`src/rtl/if_id_queue.sv`:
```
// IF/ID pipeline queue: circular buffer of {pc, instruction} entries between fetch and decode.
// The head entry falls through combinationally; flush and reset drop all queued entries.
module if_id_queue #(
    parameter int unsigned DEPTH = 4,
    parameter int unsigned CW    = 3
) (
    input  logic          clk,
    input  logic          rst,
    input  logic          flush,
    input  logic          push_valid,
    input  logic [31:0]   push_pc,
    input  logic [31:0]   push_instruction,
    input  logic          pop,
    output logic          full,
    output logic          out_valid,
    output logic [31:0]   out_pc,
    output logic [31:0]   out_instruction,
    output logic [CW-1:0] count
);

    localparam int unsigned PW = (DEPTH > 1) ? $clog2(DEPTH) : 1;

    logic [PW-1:0] wr_ptr;
    logic [PW-1:0] rd_ptr;
    logic [63:0]   mem [DEPTH];
    logic [63:0]   head;
    logic          push_ok;
    logic          pop_ok;

    // Status comes from the registered count only, so a full queue rejects a push even alongside a pop
    assign full      = (count == CW'(DEPTH));
    assign out_valid = (count != '0);
    assign push_ok   = push_valid & ~full & ~flush;
    assign pop_ok    = pop & out_valid & ~flush;

    // Gate the head to zero when empty so stale entries never reach decode
    assign head            = mem[rd_ptr];
    assign out_pc          = out_valid ? head[63:32] : 32'h0;
    assign out_instruction = out_valid ? head[31:0]  : 32'h0;

    // Pointers and occupancy; pointers wrap naturally because DEPTH is a power of two
    always_ff @(posedge clk or posedge rst) begin
        if (rst) begin
            wr_ptr <= '0;
            rd_ptr <= '0;
            count  <= '0;
        end else if (flush) begin
            wr_ptr <= '0;
            rd_ptr <= '0;
            count  <= '0;
        end else begin
            if (push_ok) wr_ptr <= wr_ptr + PW'(1);
            if (pop_ok)  rd_ptr <= rd_ptr + PW'(1);
            case ({push_ok, pop_ok})
                2'b10:   count <= count + CW'(1);
                2'b01:   count <= count - CW'(1);
                default: count <= count;
            endcase
        end
    end

    // Entry storage needs no reset; validity is tracked by count
    always_ff @(posedge clk) begin
        if (push_ok) mem[wr_ptr] <= {push_pc, push_instruction};
    end

endmodule

```
`config.mk`:
```
export PLATFORM = ihp-sg13g2
export DESIGN_NAME = if_id_queue
export DESIGN_NICKNAME = d
export VERILOG_FILES = /design/src/rtl/if_id_queue.sv
export SDC_FILE = /design/constraint.sdc
export NUM_CORES = 1
export LEC_CHECK = 0
export ABC_AREA = 1
export BUFFER_PORTS_ARGS = -buffer_cell sg13g2_buf_1
export CAP_MARGIN = 20
export CORE_UTILIZATION = 55
export DETAILED_ROUTE_END_ITERATION = 10
export GPL_TIMING_DRIVEN = 0
export MAX_ROUTING_LAYER = Metal4
export PLACE_DENSITY = 0.77
export SYNTH_ARGS = -nofsm -noshare
export SYNTH_HDL_FRONTEND = slang
export SYNTH_SLANG_ARGS = --single-unit
```
`constraint.sdc`:
```
create_clock -name clk -period 1.43 [get_ports clk]
set_clock_uncertainty 0.2 [all_clocks]
set_input_delay 0.0715 -clock clk [delete_from_list [all_inputs] [get_ports clk]]
set_output_delay 0.0715 -clock clk [all_outputs]
set_load 0.02 [all_outputs]
```
`ihp-sg13g2_excerpts/config.mk`:
```
# Excerpt of ihp-sg13g2/config.mk
# A value set with ?= is a default, which the design's own settings replace.
export DONT_USE_CELLS += \
sg13g2_lgcp_1 \
sg13g2_sighold \
sg13g2_slgcp_1 \
sg13g2_dfrbp_2
export IO_PLACER_V ?= Metal2
export IO_PLACER_H ?= Metal3
export MIN_ROUTING_LAYER    ?= Metal2
export MAX_ROUTING_LAYER    ?= Metal5
```
`ihp-sg13g2_excerpts/tech.lef`:
```
# Excerpt of ihp-sg13g2/lef/sg13g2_tech.lef
LAYER Metal2
  TYPE ROUTING ;
  DIRECTION VERTICAL ;
  PITCH 0.48 ;
  WIDTH 0.20 ;
END Metal2
LAYER Metal3
  TYPE ROUTING ;
  DIRECTION HORIZONTAL ;
  PITCH 0.42 ;
  WIDTH 0.20 ;
END Metal3
LAYER Metal4
  TYPE ROUTING ;
  DIRECTION VERTICAL ;
  PITCH 0.48 ;
  WIDTH 0.20 ;
END Metal4
LAYER Metal5
  TYPE ROUTING ;
  DIRECTION HORIZONTAL ;
  PITCH 0.42 ;
  WIDTH 0.20 ;
END Metal5
# Excerpt of ihp-sg13g2/lef/sg13g2_stdcell.lef
SITE CoreSite
  CLASS CORE ;
  SIZE 0.48 BY 3.78 ;
END CoreSite
```
`ihp-sg13g2_excerpts/setRC.tcl`:
```
# Excerpt of ihp-sg13g2/setRC.tcl
# Resistance in kohm and capacitance in pF, per um of wire. Final timing uses extracted values instead.
set_layer_rc -layer Metal2 -resistance 2.53519E-03 -capacitance 1.69121E-04
set_layer_rc -layer Metal3 -resistance 1.54329E-03 -capacitance 1.82832E-04
set_layer_rc -layer Metal4 -resistance 6.31424E-04 -capacitance 1.66454E-04
set_layer_rc -layer Metal5 -resistance 6.84051E-04 -capacitance 8.57431E-05
set_wire_rc -signal -resistance 2.07259E-03 -capacitance 1.73072E-04
set_wire_rc -clock -resistance 2.48603E-03 -capacitance 1.44812E-04
```
`ihp-sg13g2_excerpts/cells.lib`:
```
/* Parts of the Liberty data used for synthesis and timing (excerpt, values as in the source).
   Cells: for some kinds of gate, the type with the most instances after synthesis of run 1. Some
   cells of the worst setup path after layout of run 1 are included. Some of that path's arcs have
   their delay table, with only the index points near the path's slews and loads. Everything else is
   left out. */
/* ihp-sg13g2/lib/sg13g2_stdcell_typ_1p20V_25C.lib */
library (sg13g2_stdcell_typ_1p20V_25C) {
  delay_model : table_lookup;
  capacitive_load_unit (1,pf);
  leakage_power_unit : "1pW";
  time_unit : "1ns";
  voltage_unit : "1V";
  nom_temperature : 25;
  nom_voltage : 1.2;
  operating_conditions (sg13g2_stdcell_typ_1p20V_25C) {
    process : 1;
    temperature : 25;
    voltage : 1.2;
  }
  lu_table_template (TIMING_DELAY_7x7ds1) {
    variable_1 : input_net_transition;
    variable_2 : total_output_net_capacitance;
  }
  cell (sg13g2_buf_16) {
    area : 45.36;
    pin (X) {
      direction : "output";
      function : "A";
      timing () {
        related_pin : "A";
        timing_sense : positive_unate;
        timing_type : combinational;
        cell_fall (TIMING_DELAY_7x7ds1) {
          index_1 ("0.0186, 0.0966");
          index_2 ("0.001, 0.3744");
          values ( \
            "0.0631229, 0.12956", \
            "0.100157, 0.167888" \
          );
        }
      }
    }
    pin (A) {
      direction : "input";
      capacitance : 0.0170499;
    }
  }
  cell (sg13g2_dfrbpq_1) {
    area : 48.9888;
    cell_leakage_power : 510.516;
    pin (Q) {
      direction : "output";
      function : "IQ";
    }
    pin (CLK) {
      direction : "input";
      capacitance : 0.00276968;
    }
    pin (D) {
      direction : "input";
      capacitance : 0.00141962;
    }
    pin (RESET_B) {
      direction : "input";
      capacitance : 0.00508666;
    }
    ff (IQ,IQN) {
      clear : "RESET_B'";
      clocked_on : "CLK";
      next_state : "D";
    }
  }
  cell (sg13g2_dfrbpq_2) {
    area : 50.8032;
    pin (Q) {
      direction : "output";
      function : "IQ";
      timing () {
        related_pin : "CLK";
        timing_sense : non_unate;
        timing_type : rising_edge;
        cell_rise (TIMING_DELAY_7x7ds1) {
          index_1 ("0.0186, 0.0966");
          index_2 ("0.001, 0.0468");
          values ( \
            "0.167479, 0.239245", \
            "0.205028, 0.276785" \
          );
        }
      }
    }
    pin (CLK) {
      direction : "input";
      capacitance : 0.00277906;
    }
    pin (D) {
      direction : "input";
      capacitance : 0.00142328;
    }
    pin (RESET_B) {
      direction : "input";
      capacitance : 0.00513072;
    }
    ff (IQ,IQN) {
      clear : "RESET_B'";
      clocked_on : "CLK";
      next_state : "D";
    }
  }
  cell (sg13g2_inv_1) {
    area : 5.4432;
    cell_leakage_power : 63.0032;
    pin (Y) {
      direction : "output";
      function : "!(A)";
    }
    pin (A) {
      direction : "input";
      capacitance : 0.00286745;
    }
  }
  cell (sg13g2_inv_2) {
    area : 7.2576;
    pin (Y) {
      direction : "output";
      function : "!(A)";
      timing () {
        related_pin : "A";
        timing_sense : negative_unate;
        timing_type : combinational;
        cell_rise (TIMING_DELAY_7x7ds1) {
          index_1 ("0.174, 0.3294");
          index_2 ("0.001, 0.0468, 0.078");
          values ( \
            "0.0413265, 0.160105, 0.210484", \
            "0.0504743, 0.212087, 0.275556" \
          );
        }
      }
    }
    pin (A) {
      direction : "input";
      capacitance : 0.00567488;
    }
  }
  cell (sg13g2_nand2_1) {
    area : 7.2576;
    cell_leakage_power : 81.2456;
    pin (Y) {
      direction : "output";
      function : "!(A*B)";
    }
    pin (A) {
      direction : "input";
      capacitance : 0.00288593;
    }
    pin (B) {
      direction : "input";
      capacitance : 0.00297812;
    }
  }
  cell (sg13g2_nand2_2) {
    area : 10.8864;
    pin (Y) {
      direction : "output";
      function : "!(A*B)";
      timing () {
        related_pin : "A";
        timing_sense : negative_unate;
        timing_type : combinational;
        cell_rise (TIMING_DELAY_7x7ds1) {
          index_1 ("0.0186, 0.0966");
          index_2 ("0.001, 0.0468, 0.078");
          values ( \
            "0.0204448, 0.0866931, 0.130066", \
            "0.0389719, 0.129352, 0.17423" \
          );
        }
      }
    }
    pin (A) {
      direction : "input";
      capacitance : 0.00559162;
    }
    pin (B) {
      direction : "input";
      capacitance : 0.00571313;
    }
  }
  cell (sg13g2_nand3_1) {
    area : 9.072;
    pin (Y) {
      direction : "output";
      function : "!(A*B*C)";
      timing () {
        related_pin : "A";
        timing_sense : negative_unate;
        timing_type : combinational;
        cell_fall (TIMING_DELAY_7x7ds1) {
          index_1 ("0.0186, 0.0966, 0.174");
          index_2 ("0.001, 0.0234");
          values ( \
            "0.0439296, 0.180243", \
            "0.0694206, 0.217081", \
            "0.0856332, 0.252329" \
          );
        }
      }
    }
    pin (A) {
      direction : "input";
      capacitance : 0.00287977;
    }
    pin (B) {
      direction : "input";
      capacitance : 0.00300949;
    }
    pin (C) {
      direction : "input";
      capacitance : 0.00297917;
    }
  }
  cell (sg13g2_nor2_2) {
    area : 10.8864;
    pin (Y) {
      direction : "output";
      function : "!(A+B)";
      timing () {
        related_pin : "A";
        timing_sense : negative_unate;
        timing_type : combinational;
        cell_fall (TIMING_DELAY_7x7ds1) {
          index_1 ("0.0186, 0.0966");
          index_2 ("0.001, 0.0234");
          values ( \
            "0.0236448, 0.0508169", \
            "0.0488899, 0.091966" \
          );
        }
      }
    }
    pin (A) {
      direction : "input";
      capacitance : 0.00580332;
    }
    pin (B) {
      direction : "input";
      capacitance : 0.00560432;
    }
  }
  cell (sg13g2_o21ai_1) {
    area : 9.072;
    cell_leakage_power : 126.64;
    pin (Y) {
      direction : "output";
      function : "!((A1+A2)*B1)";
      timing () {
        related_pin : "A2";
        timing_sense : negative_unate;
        timing_type : combinational;
        cell_rise (TIMING_DELAY_7x7ds1) {
          index_1 ("0.0186, 0.0966");
          index_2 ("0.001, 0.0234, 0.039");
          values ( \
            "0.0584838, 0.216364, 0.323736", \
            "0.0878974, 0.251992, 0.359716" \
          );
        }
      }
    }
    pin (A1) {
      direction : "input";
      capacitance : 0.00337155;
    }
    pin (A2) {
      direction : "input";
      capacitance : 0.0033406;
    }
    pin (B1) {
      direction : "input";
      capacitance : 0.00320963;
    }
  }
}
```
**Word level (Yosys, flattened, before mapping)**

Memories as Yosys holds them, arrays and structs flattened.
Index checks and enable logic that the tools add are counted.

- Input bits: 69
- Memories kept: 1
- Word-level logic and storage cells: 31
- Register bits: 7
- Output and inout port bits: 69
- Memory bits (writable): 256

Memories:

| name | words | bits a word | rd ports | clocked after Yosys merged registers in | wr ports | RTL line | source |
|---|---|---|---|---|---|---|---|
| mem | 4 | 64 | 1 | 0 | 1 | 25 | `logic [63:0] mem [DEPTH];` |

- Add/subtract/negate cells: 4
- Bitwise gates (word level): 6
- Multiplexer cells: 10
- Eq/ne operators: 3
- Reductions and logical operators: 4

Operator list:

| cell | count |
|---|---|
| two-way mux 32 bit | 2 |
| two-way mux 2 bit | 4 |
| case mux 3 bit (2 select lines) | 1 |
| nonzero test 3 bit | 2 |
| adder 2 x 1 -> 2 bit, second input constant | 2 |
| AND 1 bit | 4 |
| nonzero test 2 bit | 2 |
| adder 3 x 1 -> 3 bit, second input constant | 1 |
| equality test 3 bit, second input constant | 1 |
| two-way mux 3 bit | 1 |
| subtractor 3 x 1 -> 3 bit, second input constant | 1 |
| equality test 2 x 1 -> 1 bit, second input constant | 1 |
| equality test 2 bit, second input constant | 1 |
| two-way mux 1 bit | 2 |
| NOT 1 bit | 2 |

**Logic depth before layout (Yosys ltp)**

Gate-level depths: netlist of run 1.

- Word-level depth: 7
- Mapped depth: 10
- Gate-level depth less buffers: 10

**Worst setup path before layout of run 1**

No wires, ideal clock.

- Path type: reg-to-reg
- Start point: reg count[1]
- End point: mem mem[0][0]
- Setup time: 126 ps
- Arrival time: 965 ps
- Buffers on the path: 3
- Path slack: 139 ps
- Cell stages (with the launch flop): 10
- Period minus slack after synthesis: 1291 ps
- Required time: 1104 ps
- Cells stage by stage: dfrbpq_1 nor2_2 nand2_2 nand3_1 inv_2 nand3_1 buf_2 buf_8 buf_8 o21ai_1

- Longest elaborated chain between the ends: 6

Ends and longest elaborated chain:

| what | RTL line | source |
|---|---|---|
| start: declaration | 18 | `output logic [CW-1:0] count` |
| start signal: assignment | 55 | `2'b10: count <= count + CW'(1);` |
| start signal: assignment | 56 | `2'b01: count <= count - CW'(1);` |
| start signal: assignment | 57 | `default: count <= count;` |
| equality test 3 bit | 31 | `assign full = (count == CW'(DEPTH));` |
| NOT 1 bit | 33 | `assign push_ok = push_valid & ~full & ~flush;` |
| AND 1 bit (2 in a row) | 33 |  |
| two-way mux 1 bit | 64 | `if (push_ok) mem[wr_ptr] <= {push_pc, push_instruction};` |
| two-way mux 1 bit (not written as such) | 64 |  |
| end: declaration | 25 |  |

Every way passes these cells.

**Worst setup path after layout of run 1**

- Start point: reg count[0]
- End point: mem mem[2][9]

Same word-level chain as after synthesis.

**Use of the excerpt's cells after synthesis of run 1**

Cells by type:

| cell type | count | area (um^2) |
|---|---|---|
| o21ai_1 | 323 | 2930.3 |
| nand2_1 | 269 | 1952.3 |
| dfrbpq_1 | 263 | 12884.1 |
| inv_1 | 140 | 762.0 |
| nand3_1 | 74 | 671.3 |
| nand2_2 | 3 | 32.7 |
| buf_16 | 2 | 90.7 |
| inv_2 | 2 | 14.5 |
| nor2_2 | 1 | 10.9 |
| other types (12) | 374 | 4084.2 |
| all cells | 1451 | 23433.0 |

**Worst setup path after layout of run 1, arc by arc**

Extracted parasitics: loads include the wires, and delays are computed at the effective capacitance, not at the whole load.

- Path type: reg-to-reg
- Clock arrival at the launching flip-flop: 0.3209 ns

Arc by arc:

| cell type | pins | edges | wire delay to the input (ns) | input transition (ns) | fanout | load (pF) | arc delay (ns) | output arrival (ns) |
|---|---|---|---|---|---|---|---|---|
| dfrbpq_2 | CLK to Q | rise to rise | 0.0000 | 0.0269 | 2 | 0.0153 | 0.1938 | 0.5146 |
| nor2_2 | A to Y | rise to fall | 0.0002 | 0.0441 | 3 | 0.0208 | 0.0604 | 0.5752 |
| nand2_2 | A to Y | fall to rise | 0.0002 | 0.0465 | 2 | 0.0102 | 0.0421 | 0.6175 |
| nand3_1 | A to Y | rise to fall | 0.0001 | 0.0451 | 2 | 0.0217 | 0.1819 | 0.7995 |
| inv_2 | A to Y | fall to rise | 0.0006 | 0.2009 | 4 | 0.0233 | 0.1043 | 0.9044 |
| buf_1 | A to X | rise to rise | 0.0002 | 0.0864 | 1 | 0.0059 | 0.0930 | 0.9975 |
| nand3_1 | A to Y | rise to fall | 0.0001 | 0.0352 | 1 | 0.0043 | 0.0697 | 1.0673 |
| buf_4 | A to X | fall to fall | 0.0000 | 0.0653 | 3 | 0.0374 | 0.1102 | 1.1775 |
| buf_16 | A to X | fall to fall | 0.0003 | 0.0429 | 2 | 0.0286 | 0.0795 | 1.2572 |
| buf_16 | A to X | fall to fall | 0.0008 | 0.0220 | 8 | 0.1783 | 0.0943 | 1.3523 |
| buf_16 | A to X | fall to fall | 0.0026 | 0.0491 | 2 | 0.0454 | 0.0854 | 1.4403 |
| buf_16 | A to X | fall to fall | 0.0002 | 0.0250 | 8 | 0.0500 | 0.0744 | 1.5149 |
| buf_1 | A to X | fall to fall | 0.0021 | 0.0251 | 1 | 0.0119 | 0.0823 | 1.5994 |
| o21ai_1 | A2 to Y | fall to rise | 0.0003 | 0.0456 | 1 | 0.0098 | 0.1314 | 1.7310 |

- Arrival time: 1.7312 ns
- Required time: 1.3960 ns
- Path slack: -0.3352 ns

==> metrics, run 1 <==
Tcrit/Tclk final=1.23; Final Hold Fails=0; mean routed wirelength per cell=44.5 um; clk slew on worst S/H paths=0.03 ns; Synth Register Bits=263; num rows=54; Worst-Margin Slew=0.283 ns; initial core utilization=0.557; Iteration-0 DRC Markers=2,348; sink of the worst hold path=mem[0][35]$_DFFE_PP_; top post-synthesis cells by area=dfrbpq_1, o21ai_1, nand2_1; R2R Setup Slk=-0.34 ns; Sequential Power Share=0.436; CTS tree=built; largest net degree at the start of global routing=9; Final Setup Violations=327; Max FO, Critical Path=8; max cap viols=0; clock latency on the worst-skew pair=0.32 ns; num ports=138; RSZ-0062 raised after global routing=true; post-DP HPWL=40,700 um; WL Metal4=17,700 um; Distinct cells, synth=21; failing checks=setup timing; num tapcells=0; Worst Hold Class=flop to flop; share of the synthesized area in the top cell type=0.550; Worst Hold Launch=mem[0][35]$_DFFE_PP_; Pwr per Cell Area=886 mW/mm^2; Post-Place Cell Area=0.0270 mm^2; routability cong.=0.653; Layout Nets=2,257; Top Metal Used=Metal4; final setup margin=-0.335 ns; Comb power frac=0.357; max frequency=0.567 GHz; vias in the first global route=13,900; Synth Cell Area=0.0234 mm^2; clock share of power=0.207; Cells on Worst Hold Path=2; CTS root buffer=buf_8; internal power=23.9 mW; Slew Viols, Final=0; drt pass-1 iters=5; CTS Sinks=263; Final Critical Period=1.77 ns; initial antenna violation count=0; largest area contributor in the netlist=dfrbpq_1; antenna cell count=0; port bufs=137; global-route usage over all layers=0.238; Core Area=0.0420 mm^2; CP Class=flop to flop; die width=241 um; WL Metal2=41,500 um; H-tree levels=3; DRT antenna net count=0; maximum VDD drop=42.9 mV; clock buffer depth=3; top_reg_cell synth=dfrbpq_1; worst r2r src=count[0]$_DFFE_PP0P_; outcome=finished with violations; post-synthesis cell count=1,451; max-fanout violation count=0; Sw Pwr=10.6 mW; DR WL Metal3=38,400 um; fin area=0.0389 mm^2; Critical Path RT=1.40 ns; Die Y=241 um; startpoint types=flop; Sw Share=0.306; FF-to-FF End=mem[2][9]$_DFFE_PP_; Setup crit end kind=flop; die area=0.0583 mm^2; synthesis-to-finish area growth=66.1%; Remaining DRCs=0; CTS buffer count=42; sequential cell area fraction in the yosys report=0.550; Yosys warning count=1; WL final=97,700 um; syn_area_per_cell=16.1 um^2; max_slew headroom=0.887; first-pass GRT wire length=113,000 um; Reg2Reg Depth=13; grt ovf=0; share of layout cells above drive strength 1=0.274; Tot Pwr=34.5 mW; leakage power=756 nW; via-per-instance ratio=7.21; WP data arrival=1.73 ns; DR vias=15,800
[cell usage after synthesis, types with 2 or more instances]
cell type  number
nand2_1       269
a21oi_1       129
nor3_1          3
nand2b_1      128
nand3_1        74
buf_16          2
inv_1         140
buf_2          12
buf_8          52
buf_1          41
nand2_2         3
buf_4           2
nor2_1          3
o21ai_1       323
inv_2           2
dfrbpq_1      263
[final cells by class]
type                            instances  area, um^2
Timing Repair Buffer                  448        9380
Fill cell                             715        3110
Buffer                                 99        3130
Sequential cell                       263       12900
Clock inverter                          1        5.44
Inverter                              142         800
Clock buffer                           49        2030
Multi-Input combinational cell        936        8830
Tie cell                              256        1860
[layout by cell type, fill, tap and decap left out, drive strengths merged]
cell type / netlist / routed
nand4: 1 / 1
dfrbpq: 263 / 263
buf: 109 / 525
nand2b: 128 / 128
dlygate4sd3: 0 / 70
nand2: 272 / 272
xor2: 1 / 1
nand3: 74 / 74
dlygate4sd2: 0 / 1
nor2: 4 / 4
inv: 142 / 143
a21oi: 129 / 129
tiehi: 1 / 256
o21ai: 323 / 323
nor2b: 1 / 1
nor3: 3 / 3
[cells by family after synthesis]
kind of cell,synth area share
buf+inv,0.108
simple gates,0.166
other cells,0.000310
compound gates,0.175
flops,0.550
xor+xnor,0.000619
[stage by stage]
stage | setup TNS (ns) | hold WS [ns] | instances | utilization | setup WS [ns]
after floorplan | 0 | -0.0698 | 1706 | - | 0.139
after global placement | -3.09 | 0.0741 | 1843 | 0.625 | -0.103
after detailed placement | -139.46 | 0.0775 | 1948 | 0.643 | -0.607
after CTS | -12.74 | 0.0844 | 2124 | 0.866 | -0.144
after global routing | -83.60 | 0.100 | 2194 | 0.926 | -0.404
final | -64.52 | 0.0886 | 2194 | 0.926 | -0.335
[layer usage]
metal / vias up / track usage
Metal5: - / -
Metal3: 2022 / 0.241
Metal1: 6200 / -
Metal2: 7598 / 0.438
Metal4: 0 / 0.0362
[power by group through the flow]
| stage | clock network [mW] | registers (mW) | logic (mW) |
|---|---|---|---|
| floorplan | 0 | 14.2 | 4.31 |
| global placement | 0 | 14.4 | 6.00 |
| detailed placement | 0 | 14.5 | 6.51 |
| CTS | 6.78 | 14.5 | 9.65 |
| global route | 7.27 | 15.1 | 12.8 |
| finish | 7.14 | 15.0 | 12.3 |
[what timing repair did]
item,CTS,global route
hold endpoints to repair,270,0
resized for setup,719,226
setup buffers,58,85
cloned,0,0
endpoints found under the setup margin,320,325
pin swaps,90,93
hold buffers,71,0
[registers in the layout, indices dropped and copies added (netlist names)]
| signal | count |
|---|---|
| wr_ptr | 2 |
| rd_ptr | 2 |
| mem | 256 |
| count | 3 |
[worst max-delay path, cell delays in order, from the launching register on]
cell and delay, ns:
dfrbpq_2 0.19, nor2_2 0.06, nand2_2 0.04, nand3_1 0.18, inv_2 0.10, buf_1 0.09, nand3_1 0.07, buf_4 0.11
buf_16 0.08, buf_16 0.09, buf_16 0.09, buf_16 0.07, buf_1 0.08, o21ai_1 0.13
[how the worst max path moves through the flow]
stage                     startpoint  slack [ns]             endpoint  depth (start not counted)
6_report        count[0]$_DFFE_PP0P_       -0.34  mem[2][9]$_DFFE_PP_                         13
5_1_grt         count[0]$_DFFE_PP0P_       -0.40  mem[2][9]$_DFFE_PP_                         13
4_1_cts        rd_ptr[0]$_DFFE_PP0P_       -0.14   out_instruction[3]                          9
3_5_place_dp    count[1]$_DFFE_PP0P_       -0.61  mem[0][5]$_DFFE_PP_                         11
3_3_place_gp   rd_ptr[0]$_DFFE_PP0P_       -0.10  out_instruction[15]                          7
2_1_floorplan   count[1]$_DFFE_PP0P_        0.14  mem[0][0]$_DFFE_PP_                          9
Note: power is estimated with default switching activity, not from simulation.
==> run 2, diff against run 1 <==
CORE_UTILIZATION = 49   (was 55)
PLACE_DENSITY = 0.7   (was 0.77)
==> run 2 against run 1 <==
Sequential power about the same. Die area increased by 10%. Register-to-register slack improved by 0.05 ns. Flip-flop and latch count unchanged. Clock power decreased by 2%. Final area increased by 1.6%. Final cell count about the same. Fmax increased by 3.1%. Clock-buffer cell count unchanged. The flow still finishes with violations (setup timing). Critical path depth decreased by 1. Via count decreased by 8.8%. Worst setup slack improved by 0.054 ns.
==> metrics, run 2 (same netlist as run 1, synthesis figures left out) <==
RSZ-0062 raised after global routing=true; max reg flops=256 (unchanged); Core Area=0.0471 mm^2 (+12%); WL final=83,600 um (-14%); max-fanout violation count=0 (unchanged); num rows=57 (+5.6%); outcome=finished with violations; via-per-instance ratio=6.58 (-8.8%); grt ovf=0 (unchanged); sequential cell area=0.0129 mm^2 (unchanged); internal power=24.7 mW (+3.3%); max frequency=0.584 GHz (+3.1%); max_slew headroom=0.884 (-0.00300); CTS root buffer=buf_8; num ports=138 (unchanged); Sw Pwr=9.79 mW (-7.2%); Max FO, Critical Path=8 (unchanged); vias in the first global route=13,000 (-6.7%); max cap viols=0 (unchanged); Worst Hold Class=flop to flop; commonest non-fill, non-tap cell in the layout=o21ai_1; antenna cell count=0 (unchanged); delay-heaviest family, CP=buffers and inverters; CTS Sinks=263 (unchanged); share of layout cells above drive strength 1=0.287 (+0.0133); Final Critical Period=1.71 ns (-0.0539 ns); startpoint types=flop; Worst-Margin Slew=0.290 ns (+0.00751 ns); Comb power frac=0.367 (+0.010); largest net degree at the start of global routing=9 (unchanged); Final Setup Violations=325 (-0.61%); num tapcells=0 (unchanged); CP Buf/Inv Count=7 (-1); Setup crit end kind=flop; post-DP HPWL=41,000 um (+0.71%); Remaining DRCs=0 (unchanged); Final Hold Fails=0 (unchanged); global-route usage over all layers=0.185 (-0.0536); Setup WS pre-CTS=-0.624 ns (-0.0170 ns); Top reg by flops=mem; DRT antenna net count=0 (unchanged); Tot Pwr=34.5 mW (about the same); Iteration-0 DRC Markers=1,538 (-34%); H-tree levels=3 (unchanged); commonest cells after routing, fill and taps aside=o21ai_1, dfrbpq_1, tiehi; area of the multi-input gates=0.00894 mm^2 (+1.2%); DR vias=14,400 (-8.8%); clock share of power=0.203 (-0.004); synthesis-to-finish area growth=68.8%; biggest regs=mem: 256 flops, count: 3 flops; Tcrit/Tclk final=1.20 (-0.0377); Layout Nets=2,256 (-0.044%); maximum VDD drop=12.6 mV (-71%); Pwr per Cell Area=872 mW/mm^2 (-1.6%); initial core utilization=0.498 (-0.0595); Critical Path RT=1.39 ns (about the same); most frequent CP cell=buf_16; # fillers=1,259 (+76%); port bufs=137 (unchanged); die area=0.0644 mm^2 (+10%); Sw Share=0.284 (-0.0222); final setup margin=-0.281 ns (+0.0539 ns); Sequential Power Share=0.430 (-0.006); drt pass-1 iters=5 (unchanged); leakage power=1010 nW (+34%); CP Class=flop to flop; clock buffer depth=3 (unchanged); mean routed wirelength per cell=38.1 um (-14%); Total Neg Setup Slack=-51.29 ns (+13.23 ns); CTS buffer count=42 (unchanged); clock latency on the worst-skew pair=0.31 ns (about the same); failing checks=setup timing; CTS tree=built; CP max stage cell=dfrbpq_2; Slew Viols, Final=0 (unchanged); crit-path cells=nor2_2 > nand2_2 > nand3_1 > inv_2 > nand3_1 > buf_2 > buf_8 > buf_16 > buf_16 > buf_16 > buf_1 > o21ai_1; initial antenna violation count=0 (unchanged); clk slew on worst S/H paths=0.03 ns (about the same); WP data arrival=1.67 ns (-0.06 ns); routability cong.=0.618 (-5.4%); first-pass GRT wire length=99,600 um (-12%); CP peak stage delay=0.20 ns (about the same); die width=254 um (+5.1%); Die Y=254 um (+5.1%)
[run 2: power by group through the flow]
| stage | clock network, mW | registers [mW] | logic [mW] |
|---|---|---|---|
| floorplan | 0 | 14.2 | 4.31 |
| global placement | 0 | 14.4 | 6.06 |
| detailed placement | 0 | 14.4 | 6.51 |
| CTS | 6.80 | 14.5 | 9.87 |
| global route | 7.21 | 15.0 | 13.3 |
| finish | 6.99 | 14.8 | 12.7 |
[run 2: worst paths after layout]
kind	slack (ns)	end	cells after the start	from
max	-0.28	mem[0][49]$_DFFE_PP_	12	count[0]$_DFFE_PP0P_
min	0.08	mem[0][29]$_DFFE_PP_	2	mem[0][29]$_DFFE_PP_
max in group asynchronous	0.59	count[2]$_DFFE_PP0P_	3	rst
max reg2reg	-0.28	mem[0][49]$_DFFE_PP_	12	count[0]$_DFFE_PP0P_
min in group asynchronous	0.41	count[0]$_DFFE_PP0P_	3	rst
min reg2reg	0.08	mem[0][29]$_DFFE_PP_	2	mem[0][29]$_DFFE_PP_
[run 2: final cells by class]
class	instances	area share
Sequential cell	263	0.326
Buffer	98	0.0803
Clock inverter	1	0.000138
Clock buffer	49	0.0512
Tie cell	256	0.0470
Inverter	142	0.0202
Multi-Input combinational cell	936	0.226
Timing Repair Buffer	448	0.249
[run 2: worst register-to-register path, stage by stage (launching register included)]
cell and delay, ns:
dfrbpq_2 0.20, nor2_2 0.05, nand2_2 0.04, nand3_1 0.17
inv_2 0.11, nand3_1 0.09, buf_2 0.12, buf_8 0.09
buf_16 0.10, buf_16 0.09, buf_16 0.08, buf_1 0.08
o21ai_1 0.14
[run 2: per-stage QoR]
step / std cells / hold slack (ns) / utilization / cell area (um^2)
floorplan: 1706 / -0.0698 / - / 25300
global placement: 1843 / 0.0747 / 0.558 / 26300
detailed placement: 1948 / 0.0784 / 0.575 / 27000
CTS: 2121 / 0.0843 / 0.771 / 36300
global route: 2193 / 0.0969 / 0.841 / 39600
finish: 2193 / 0.0846 / 0.841 / 39600
[run 2: repair_timing]
item,CTS,global route
setup buffers,54,90
pin swaps,88,72
hold endpoints to repair,270,0
setup endpoints to repair,321,321
hold buffers,70,0
resized for setup,720,278
[run 2: per-layer routing]
layer   part of all wire  wire length (um)  GRT usage
Metal2              0.48             40100      0.340
Metal5                 0                 0          -
Metal4              0.12             10300     0.0137
Metal3              0.40             33200      0.198
==> run 3, diff against run 2 <==
CORE_UTILIZATION = 56   (was 49)
PLACE_DENSITY = 0.79   (was 0.7)
SLEW_MARGIN = 40   (was default)
==> run 3 against run 2 <==
The run still ends with setup timing unresolved. First-iteration DRC count up 28%. Sequential power about the same. Combinational power down 6%. Flip-flop and latch count unchanged. Critical path type unchanged. Highest routed layer unchanged.
==> metrics, run 3 (same netlist as run 1, synthesis figures left out) <==
outcome=finished with violations; failing checks=setup timing; Setup WS pre-CTS=-0.601 ns (+0.0223 ns); Comb power frac=0.351 (-0.016); Setup crit end kind=flop; num ports=138 (unchanged); initial core utilization=0.573 (+0.0754); Worst Hold Class=flop to flop; leakage power=720 nW (-29%); Core Area=0.0409 mm^2 (-13%); Finished Core Util=0.939 (+0.0983); # fillers=602 (-52%); DP Cell Count=1,948 (unchanged); clock share of power=0.207 (+0.004); max reg flops=256 (unchanged); CTS tree=built; max frequency=0.542 GHz (-7.2%); Top reg by flops=mem; Worst-Margin Slew=0.251 ns (-0.0396 ns); Slew Viols, Final=0 (unchanged); Tcrit/Tclk final=1.29 (+0.0931); Die Y=240 um (-5.6%); global-route usage over all layers=0.191 (+0.00572); CTS Sinks=263 (unchanged); share of layout cells above drive strength 1=0.267 (-0.0207); drt pass-1 iters=5 (unchanged); Critical Path RT=1.38 ns (about the same); initial antenna violation count=0 (unchanged); sequential cell area=0.0129 mm^2 (about the same); internal power=23.8 mW (-3.5%); mean routed wirelength per cell=42.4 um (+11%); clock buffer depth=3 (unchanged); CTS buffer count=42 (unchanged); crit-path cells=nor2_2 > nand2_2 > nand3_1 > inv_2 > buf_1 > nand3_1 > buf_4 > buf_16 > buf_16 > buf_16 > buf_16 > o21ai_1; num rows=53 (-7.0%); vias in the first global route=12,300 (-4.9%); commonest non-fill, non-tap cell in the layout=o21ai_1; DR vias=15,300 (+5.9%); CP Buf/Inv Count=7 (unchanged); routability cong.=0.631 (+2.2%); maximum VDD drop=17.0 mV (+35%); Iteration-0 DRC Markers=1,963 (+28%); WL final=91,400 um (+9.3%); die area=0.0574 mm^2 (-11%); synthesis-to-finish area growth=63.8%; via-per-instance ratio=7.08 (+7.7%); CP max stage cell=dfrbpq_2; delay-heaviest family, CP=buffers and inverters; max cap viols=0 (unchanged); WP data arrival=1.80 ns (+0.13 ns); clk slew on worst S/H paths=0.03 ns (about the same); Sequential Power Share=0.442 (+0.012); Pwr per Cell Area=885 mW/mm^2 (+1.5%); DRT antenna net count=0 (unchanged); RSZ-0062 raised after global routing=true; area of the multi-input gates=0.00881 mm^2 (-1.5%); Max FO, Critical Path=8 (unchanged); clock latency on the worst-skew pair=0.31 ns (about the same); largest net degree at the start of global routing=9 (unchanged); Sw Share=0.298 (+0.0141); startpoint types=flop; most frequent CP cell=buf_16; CTS root buffer=buf_8; Remaining DRCs=0 (unchanged); max-fanout violation count=0 (unchanged); final setup margin=-0.414 ns (-0.133 ns); Final Critical Period=1.84 ns (+0.133 ns); commonest cells after routing, fill and taps aside=o21ai_1, dfrbpq_1, tiehi; post-route insts no fill=2,157 (-1.6%); biggest regs=mem: 256 flops, count: 3 flops; Layout Nets=2,220 (-1.6%); Final Hold Fails=0 (unchanged); H-tree levels=3 (unchanged); CP Class=flop to flop; die width=240 um (-5.6%); antenna cell count=0 (unchanged); port bufs=137 (unchanged); grt ovf=0 (unchanged); num tapcells=0 (unchanged); Final Setup Violations=326 (+0.31%); max_slew headroom=0.900 (+0.0158); CP peak stage delay=0.21 ns (about the same); Sw Pwr=10.1 mW (+3.3%); WHS=0.0882 ns (+0.00360 ns); post-DP HPWL=40,900 um (-0.29%); first-pass GRT wire length=91,800 um (-7.9%); Total Neg Setup Slack=-87.93 ns (-36.64 ns)
==> run 3: changes by cell type in the layout (fill, tap and decap cells not counted), sizes merged <==
cell	previous run	this run
buf	525	488
dlygate4sd3	70	71
==> run 3: worst register-to-register path: stages (launching register included) <==
cell and delay, ns:
dfrbpq_2 0.21, nor2_2 0.07, nand2_2 0.06, nand3_1 0.19, inv_2 0.12, buf_1 0.11
nand3_1 0.10, buf_4 0.12, buf_16 0.08, buf_16 0.10, buf_16 0.09, buf_16 0.08
o21ai_1 0.14
==> run 3: metrics by stage <==
step | total power [mW] | area (um^2)
final | 34.0 | 38400
after global routing | 34.7 | 38400
after CTS | 30.1 | 32900
after detailed placement | 21.0 | 27000
after global placement | 20.3 | 26300
after floorplan | 18.6 | 25300
==> run 3: final cells by class <==
class                           count  share of cell area
Clock inverter                      1            0.000142
Timing Repair Buffer              408               0.227
Clock buffer                       49              0.0528
Multi-Input combinational cell    936               0.230
Sequential cell                   263               0.336
Buffer                            102              0.0852
Inverter                          142              0.0208
Tie cell                          256              0.0484
==> run 3: power by group through the flow <==
stage          registers (mW)  logic, mW  clock network, mW
6_report                 15.0       11.9               7.04
5_1_grt                  15.1       12.4               7.21
4_1_cts                  14.4       8.90               6.76
3_5_place_dp             14.5       6.50                  0
3_3_place_gp             14.4       5.97                  0
2_1_floorplan            14.2       4.31                  0
==> run 3: worst paths after layout <==
check                                     startpoint                     to  slack, ns  depth (start not counted)
worst max-delay path            count[1]$_DFFE_PP0P_    mem[3][0]$_DFFE_PP_      -0.41                         12
worst min-delay path            mem[1][21]$_DFFE_PP_   mem[1][21]$_DFFE_PP_       0.09                          2
worst max register to register  count[1]$_DFFE_PP0P_    mem[3][0]$_DFFE_PP_      -0.41                         12
worst min register to register  mem[1][21]$_DFFE_PP_   mem[1][21]$_DFFE_PP_       0.09                          2
max in group asynchronous                        rst  wr_ptr[1]$_DFFE_PP0P_       0.61                          3
min in group asynchronous                        rst  rd_ptr[1]$_DFFE_PP0P_       0.40                          3
==> run 3: repair_timing <==
action | in CTS | in global routing
pin swaps | 74 | 93
endpoints found under the hold margin | 269 | 3
hold buffers | 68 | 4
endpoints found under the setup margin | 321 | 323
resized for setup | 466 | 442
setup buffers | 16 | 85
==> run 3: routing by layer <==
metal   part of all wire  up-vias  track usage  wire [um]
Metal1                 -     6131            -          -
Metal2              0.45     7413        0.358      41300
Metal3              0.39     1734        0.200      36000
Metal4              0.15        0       0.0105      14100
Metal5                 0        -            -          0
